## config.mk

```make
export PLATFORM = asap7
export DESIGN_NAME = pll_lock_sequencer
export DESIGN_NICKNAME = d
export VERILOG_FILES = /design/src/rtl/pll_seq_pkg.sv /design/src/rtl/pll_seq_sync.sv /design/src/rtl/pll_lock_sequencer.sv
export SDC_FILE = /design/constraint.sdc
export NUM_CORES = 1
export LEC_CHECK = 0
export BUFFER_PORTS_ARGS = -buffer_cell BUFx2_ASAP7_75t_R
export CAP_MARGIN = 20
export CORE_UTILIZATION = 51
export CORNER = TC
export CTS_CLUSTER_SIZE = 25
export DETAILED_ROUTE_END_ITERATION = 8
export PLACE_DENSITY_LB_ADDON = 0.08
export REMOVE_ABC_BUFFERS = 1
export SETUP_SLACK_MARGIN = 40.0
export SKIP_LAST_GASP = 1
export SLEW_MARGIN = 20
export SYNTH_ARGS = -nofsm -noshare
export SYNTH_HDL_FRONTEND = slang
export SYNTH_SLANG_ARGS = --single-unit
```

## constraint.sdc

```tcl
# times in ps, capacitances in fF
create_clock -name CLKI -period 260 [get_ports CLKI]
set_input_delay 39 -clock CLKI [delete_from_list [all_inputs] [get_ports CLKI]]
set_output_delay 39 -clock CLKI [all_outputs]
set_load 10 [all_outputs]
```

## src/rtl/pll_seq_pkg.sv

```systemverilog
// Shared state encoding and widths for the PLL lock sequencer.
// Frequency-check defaults are only present when PLL_FREQ_CHECK_EN is defined.
package pll_seq_pkg;

    localparam int RETRIES_W = 4;
    localparam int STATE_W   = 3;

    typedef enum logic [STATE_W-1:0] {
        S_PLLRST   = 3'd0,
        S_WAITLOCK = 3'd1,
        S_STABLE   = 3'd2,
        S_RUN      = 3'd3,
        S_FAULT    = 3'd4
    } state_t;

`ifdef PLL_FREQ_CHECK_EN
    localparam int FREQ_WINDOW_DEF = 1024;
    localparam int EXP_EDGES_DEF   = 160;
    localparam int FREQ_TOL_DEF    = 4;
`endif

endpackage

```

## src/rtl/pll_seq_sync.sv

```systemverilog
// Multi-flop synchronizer with synchronous reset for signals crossing into CLKI.
module pll_seq_sync #(
    parameter int SYNC_STAGES = 2
) (
    input  logic clk,
    input  logic rst,
    input  logic d,
    output logic q
);

    logic [SYNC_STAGES-1:0] sync_q;

    always_ff @(posedge clk) begin
        if (rst) begin
            sync_q <= '0;
        end else begin
            sync_q <= {sync_q[SYNC_STAGES-2:0], d};
        end
    end

    assign q = sync_q[SYNC_STAGES-1];

endmodule

```

## src/rtl/pll_lock_sequencer.sv

```systemverilog
// PLL reset/lock sequencer: drives PLLRST, qualifies LOCK, releases the core reset.
// Optional CLKOP frequency check is enabled with the PLL_FREQ_CHECK_EN macro.
module pll_lock_sequencer
    import pll_seq_pkg::*;
#(
    parameter int RST_CYCLES    = 16,
    parameter int LOCK_TIMEOUT  = 10000,
    parameter int STABLE_CYCLES = 1000,
    parameter int MAX_RETRIES   = 3,
    parameter int SYNC_STAGES   = 2
`ifdef PLL_FREQ_CHECK_EN
    , parameter int FREQ_WINDOW = FREQ_WINDOW_DEF
    , parameter int EXP_EDGES   = EXP_EDGES_DEF
    , parameter int FREQ_TOL    = FREQ_TOL_DEF
`endif
) (
    input  logic                 CLKI,
    input  logic                 RST,
    input  logic                 LOCK,
`ifdef PLL_FREQ_CHECK_EN
    input  logic                 CLKOP_TOG,
`endif
    output logic                 PLLRST,
    output logic                 RSTOUT,
    output logic                 READY,
    output logic                 FAULT,
    output logic [RETRIES_W-1:0] RETRIES,
    output logic [STATE_W-1:0]   STATE
);

    localparam int CNT_MAX = (LOCK_TIMEOUT > STABLE_CYCLES)
        ? ((LOCK_TIMEOUT > RST_CYCLES) ? LOCK_TIMEOUT : RST_CYCLES)
        : ((STABLE_CYCLES > RST_CYCLES) ? STABLE_CYCLES : RST_CYCLES);
    localparam int CNT_W = $clog2(CNT_MAX + 1);

    function automatic logic [RETRIES_W-1:0] sat_inc(input logic [RETRIES_W-1:0] v);
        return (&v) ? v : v + 1'b1;
    endfunction

    state_t               state_q, state_nxt;
    logic [CNT_W-1:0]     cnt_q, cnt_nxt;
    logic [RETRIES_W-1:0] retries_q, retries_nxt;
    logic                 pllrst_q, rstout_q, ready_q, fault_q;
    logic                 lock_s, failure, run_ok, freq_bad;

    pll_seq_sync #(.SYNC_STAGES(SYNC_STAGES)) u_lock_sync (
        .clk (CLKI),
        .rst (RST),
        .d   (LOCK),
        .q   (lock_s)
    );

`ifdef PLL_FREQ_CHECK_EN
    localparam int WIN_W  = $clog2(FREQ_WINDOW);
    localparam int EDGE_W = $clog2(FREQ_WINDOW + 1);

    function automatic logic in_range(input logic [EDGE_W-1:0] n);
        return (int'(n) >= EXP_EDGES - FREQ_TOL) && (int'(n) <= EXP_EDGES + FREQ_TOL);
    endfunction

    logic              tog_s, tog_s_p1, tog_edge, win_done, freq_ok_q;
    logic [WIN_W-1:0]  win_cnt_q;
    logic [EDGE_W-1:0] edge_cnt_q, edge_total;

    pll_seq_sync #(.SYNC_STAGES(SYNC_STAGES)) u_tog_sync (
        .clk (CLKI),
        .rst (RST),
        .d   (CLKOP_TOG),
        .q   (tog_s)
    );

    assign tog_edge   = tog_s ^ tog_s_p1;
    assign win_done   = (win_cnt_q == WIN_W'(FREQ_WINDOW - 1));
    assign edge_total = edge_cnt_q + EDGE_W'(tog_edge);

    // Free-running measurement window; freq_ok_q reflects the last complete window.
    always_ff @(posedge CLKI) begin
        if (RST) begin
            tog_s_p1   <= 1'b0;
            win_cnt_q  <= '0;
            edge_cnt_q <= '0;
            freq_ok_q  <= 1'b0;
        end else begin
            tog_s_p1 <= tog_s;
            if (win_done) begin
                win_cnt_q  <= '0;
                edge_cnt_q <= '0;
                freq_ok_q  <= in_range(edge_total);
            end else begin
                win_cnt_q  <= win_cnt_q + 1'b1;
                edge_cnt_q <= edge_total;
            end
        end
    end

    assign run_ok   = freq_ok_q;
    assign freq_bad = win_done && !in_range(edge_total);
`else
    assign run_ok   = 1'b1;
    assign freq_bad = 1'b0;
`endif

    always_ff @(posedge CLKI) begin
        if (RST) begin
            state_q   <= S_PLLRST;
            cnt_q     <= '0;
            retries_q <= '0;
            pllrst_q  <= 1'b1;
            rstout_q  <= 1'b1;
            ready_q   <= 1'b0;
            fault_q   <= 1'b0;
        end else begin
            state_q   <= state_nxt;
            cnt_q     <= cnt_nxt;
            retries_q <= retries_nxt;
            pllrst_q  <= (state_nxt == S_PLLRST) || (state_nxt == S_FAULT);
            rstout_q  <= (state_nxt != S_RUN);
            ready_q   <= (state_nxt == S_RUN);
            fault_q   <= (state_nxt == S_FAULT);
        end
    end

    always_comb begin
        state_nxt   = state_q;
        cnt_nxt     = cnt_q;
        retries_nxt = retries_q;
        failure     = 1'b0;
        case (state_q)
            S_PLLRST: begin
                if (cnt_q == CNT_W'(RST_CYCLES - 1)) begin
                    state_nxt = S_WAITLOCK;
                    cnt_nxt   = '0;
                end else begin
                    cnt_nxt = cnt_q + 1'b1;
                end
            end
            S_WAITLOCK: begin
                if (lock_s) begin
                    state_nxt = S_STABLE;
                    cnt_nxt   = '0;
                end else if (cnt_q == CNT_W'(LOCK_TIMEOUT - 1)) begin
                    failure = 1'b1;
                end else begin
                    cnt_nxt = cnt_q + 1'b1;
                end
            end
            S_STABLE: begin
                // A lock glitch here only restarts the wait; it is not a failed attempt.
                if (freq_bad) begin
                    failure = 1'b1;
                end else if (!lock_s) begin
                    state_nxt = S_WAITLOCK;
                    cnt_nxt   = '0;
                end else if (cnt_q == CNT_W'(STABLE_CYCLES - 1)) begin
                    if (run_ok) begin
                        state_nxt   = S_RUN;
                        cnt_nxt     = '0;
                        retries_nxt = '0;
                    end
                end else begin
                    cnt_nxt = cnt_q + 1'b1;
                end
            end
            S_RUN: begin
                if (!lock_s || freq_bad) begin
                    failure = 1'b1;
                end
            end
            S_FAULT: begin
                state_nxt = S_FAULT;
            end
            default: begin
                state_nxt = S_PLLRST;
                cnt_nxt   = '0;
            end
        endcase

        if (failure) begin
            cnt_nxt = '0;
            if (int'(retries_q) < MAX_RETRIES) begin
                retries_nxt = sat_inc(retries_q);
                state_nxt   = S_PLLRST;
            end else begin
                state_nxt = S_FAULT;
            end
        end
    end

    assign PLLRST  = pllrst_q;
    assign RSTOUT  = rstout_q;
    assign READY   = ready_q;
    assign FAULT   = fault_q;
    assign RETRIES = retries_q;
    assign STATE   = state_q;

endmodule

```

### Yosys cells after proc, flatten, opt, wreduce, memory -nomap -nowiden

Cells that the tools add are included.

* add/sub/neg operators: 2
* order comparisons: 1
* equality and inequality tests: 12
* multiplexer cells: 23
* bitwise gates (word level): 1
* reductions and logical operators: 7

Operators by type and width (count)
* $mux W14: 5
* $pmux W14 S4: 1
* $mux W4: 6
* $mux W3: 6
* $pmux W3 S5: 1
* $add A14 B1 Y14 const B: 1
* $eq A14 B10 Y1 const B: 1
* $eq A14 B14 Y1 const B: 1
* $eq A14 B4 Y1 const B: 1
* $eq A3 B2 Y1 const B: 3
* $eq A3 B3 Y1 const B: 2
* $logic_not A3 Y1: 2
* $ne A3 B2 Y1 const B: 2
* $add A4 B1 Y4 const B: 1
* $lt A4 B2 Y1 const B: 1
* $reduce_and A4 Y1: 1
* $reduce_or A2 Y1: 2
* $eq A3 B1 Y1 const B: 1
* $mux W1: 3
* $ne A3 B3 Y1 const B: 1
* $pmux W1 S2: 1
* $reduce_and A2 Y1: 1
* $logic_or A1 B1 Y1: 1
* $not A1 Y1: 1

* register bits after elaboration: 27
* output and inout bits: 11
* logic and storage cells: 54

### Longest topological paths before layout

* depth after elaboration: 7
* gate-level depth with buffers: 8

### By module

Synthesis repeated with hierarchy kept, for this count alone.

* cell total of the unflattened synthesis: 177
* area total of the unflattened synthesis: 22.818 um^2

Modules (own cells, without submodules)
* pll_lock_sequencer: instances 1, cells an instance 171, area an instance 21.899 um^2
* pll_seq_sync: instances 1, cells an instance 6, area an instance 0.919 um^2

### Worst setup path before layout

No wires, ideal clock.

* kind: reg2reg
* from: register cnt_q[0]
* to: register cnt_q[4]
* library setup time: 20.5 ps
* arrival time: 253.4 ps
* data required time: 239.5 ps
* path slack: -13.9 ps
* cell stages (with the launch flop): 7
* buffers on the path: 1
* cells stage by stage: DFFHQNx1 > NOR3x2 > AND3x2 > NAND3x1 > AND3x4 > BUFx4f > AND4x2

* cells in the longest elaborated chain, start to end: 5
* elaborated cells on any way between the ends: 16

RTL lines
* start: declaration: line pll_lock_sequencer.sv:41 `logic [CNT_W-1:0] cnt_q, cnt_nxt;`
* start signal: assignment: line pll_lock_sequencer.sv:114 `cnt_q <= cnt_nxt;`
* branches (longest 5 deep; another with $add A14 B1 Y14)

Parallel ways; which one is timed is not known. The select of a mux whose other input is x is not followed.
A chain may end at the register's enable or synchronous reset.

### Final worst setup path

* from: register state_q[1], in the netlist STATE[1]
* to: register cnt_q[4]

* cells in the longest elaborated chain, start to end: 4
* elaborated cells on any way between the ends: 12

RTL lines
* start: declaration: line pll_lock_sequencer.sv:40 `state_t state_q, state_nxt;`
* start signal: assignment: line pll_lock_sequencer.sv:113 `state_q <= state_nxt;`
* branches (longest 4 deep; another with $pmux W14 S4)

Parallel ways; which one is timed is not known.

==> results.ini <==
[clock_network]
cts_made_buffers=3
cts_max_level=1
cts.path.max_buffers=2
root_buffer=BUFx2
cts_tree=done
worstSkewPairLatency_ps=52
clock_sinks=26
clk_pin_slew_ps=45

[logic_synthesis]
ys.flop_type=DFFHQNx1
synth.distinct_cells=36
ys_warn_count=1
synth_top_area_cell=DFFHQNx1
netlist.area_leader.share=0.3351
synth.avg_cell_area_um2=0.1347
yosys-top-cells-count=DFFHQNx1 (26), INVx1 (23), AND4x2 (14)
synthArstFlopShare=0
ys_top_cells_by_area=DFFHQNx1 (34%), AND4x2 (7.2%), AO31x2 (5.2%)
synth.most_common_cell=DFFHQNx1
syn_inst=168
yosysSeqAreaShare=0.3351
netlist_area_um2=22.63
synth-seq-cells=26

[worst_setup_path]
cp-start-kind=flip-flop
r2r_end=cnt_q[4]
reg2reg_from=STATE[1]
cpPeakStageDelay_ps=83
arrival_ps=293
crit_slowest_cell=DFFHQNx2
reg2reg_depth=6
critical_path_required_ps=300
worst-path-stages=6
crit_type=reg -> reg
worst-path-buf-inv=1
crit_chain=NAND2x2 -> OR2x2 -> BUFx6f -> AND4x1 -> AO21x1 -> AND4x2
cp_max_fo=5
path_delay_family=simple AND/OR/NAND/NOR gates
cp-end-kind=flip-flop
rrSetupSlack_ps=7

[pwr]
p_int_mw=0.1434
p_sw_frac=0.2314
seqPwrFrac=0.645
clockPowerShare=0.295
p_per_area_nw_per_um2=6476
peakVddDrop_v=0.001862
p_switching_mw=0.04316
finalPower_mw=0.1866
power_leakage_nw=32.92
power.share.combinational=0.060

[hold_path]
worstHoldEndpoint=STATE[2]
hp-start=RST
hp-class=in -> reg
hold_depth=2

[global_route]
grt_pass1_wl_um=673
grt_pass1_vias=1564
grtUsageTotal=0.06841
grt_max_degree=15
overflow=0

[routing]
routedWlPerCell_um=1.529
wl_m4_um=23
drtAntennaViolNets=0
viasPerCell=6.433
first_iter_violations=16
dr.pass1.iters=3
wl_um=399
drc_errors=0
num_vias=1679
m3WireLength_um=213
highest_layer=M5
routedLengthm2_um=158

[timing]
period_share=0.9731
worst_pin_slew_ps=51.25
setup_viol=0
min_period_ps=253.0
tns_ps=0
max_freq_mhz=3953
finClkSkew_ps=5.467
slew_violations=0
slew_headroom=0.8398
rsz0062_at_grt=yes
hold_viol=0

[cells_and_area]
multiInputGateArea_um2=13.15
drive_gt1_frac=0.5540
regArea_um2=7.640
fin_cells=261
fin_util=0.6749
final_area_um2=28.81
antennaDiodeCount=0
fill_cells=222
nets=217
area.growth.synth_to_final_pct=27.32

[floorplan]
io_pins=14
start_util=0.5301
die_w_um=8.661
core_area_um2=42.69
dieArea_um2=75.01
fp.dieH_um=8.661
rows=24

[placement]
postPlaceCellArea_um2=25.97
dp_hpwl_um=293.2
dp_cells=244
place.port_buffers=13
place.gp.congestion=0.5362

[job]
cap_violations=0

[outcome]
status=completed

[cell type report]
cell class / instances / share of cell area
sequential: 26 / 0.2652
inverter: 25 / 0.04200
timing repair buffer: 52 / 0.1761
tap: 48 / 0.04858
multi-input combinational: 106 / 0.4565
clock buffer: 4 / 0.01164
[stage by stage]
| stage | hold WS [ps] | setup slack (ps) |
|---|---|---|
| 2_1_floorplan | 33.71 | -41.18 |
| 3_3_place_gp | 50.26 | -1.471 |
| 3_5_place_dp | 50.88 | -4.637 |
| 4_1_cts | 1.328 | 8.251 |
| 5_1_grt | 0.4538 | 3.676 |
| 6_report | 1.798 | 7.000 |
[power groups by stage]
| stage | Clock (mW) | Sequential (mW) | Combinational [mW] |
|---|---|---|---|
| after floorplan | 0 | 0.126 | 0.00591 |
| after global placement | 0 | 0.126 | 0.0102 |
| after global routing | 0.0591 | 0.120 | 0.0117 |
| after detailed placement | 0 | 0.126 | 0.0104 |
| after CTS | 0.0559 | 0.120 | 0.0107 |
| final | 0.0550 | 0.120 | 0.0112 |
[sequential cells by signal (all words and copies together), names as in the netlist]
| name | cells |
|---|---|
| u_lock_sync.sync_q | 2 |
| STATE | 3 |
| RSTOUT | 1 |
| PLLRST | 1 |
| cnt_q | 14 |
| READY | 1 |
| RETRIES | 4 |
[layer usage]
| metal | up-vias | GRT usage |
|---|---|---|
| M1 | 682 | - |
| M2 | 916 | 0.1458 |
| M3 | 74 | 0.1514 |
| M4 | 7 | 0.01960 |
| M5 | 0 | 0.009692 |
| M6 | 0 | 0 |
| M7 | - | 0 |
[kinds of logic (layout without fill, tap and decap cells)]
group | count (synthesis) | in the layout | synth area share
AOI/OAI and AO/OA | 25 | 25 | 0.1488
xor gates and xnor gates | 1 | 1 | 0.007088
buffers and inverters | 37 | 81 | 0.1166
DFF | 26 | 26 | 0.3351
and+or+nand+nor | 79 | 80 | 0.3924
[worst max path at each step]
| stage | endpoint | slack (ps) | from |
|---|---|---|---|
| 4_1_cts | cnt_q[5] | 8 | STATE[2] |
| 3_5_place_dp | cnt_q[5] | -5 | STATE[1] |
| 5_1_grt | cnt_q[13] | 4 | STATE[2] |
| 3_3_place_gp | cnt_q[13] | -1 | STATE[1] |
| 6_report | cnt_q[4] | 7 | STATE[1] |
| 2_1_floorplan | cnt_q[5] | -41 | STATE[2] |
[placed cells by master (no fill, tap or decap), drive strengths merged]
cell type  count
AND2           3
AO22           1
NOR2           8
AND4          20
OAI22          1
AOI21          2
NOR3           5
OR2            3
AND3          12
OAI21          4
OA21           1
OA211          3
AND5           1
XNOR2          1
NAND2          5
OA22           1
OR3           11
DFFHQN        26
NAND3          3
INV           25
BUF           56
OR4            9
AO31           5
AO21           7
[what timing repair did]
action	in CTS	in global routing
hold endpoints to repair	1	0
hold buffers	1	0
cloned	1	0
resized for setup	25	14
pin swaps	16	8
setup buffers	7	4
setup endpoints to repair	27	28
Power figures use the tool's default switching activity.
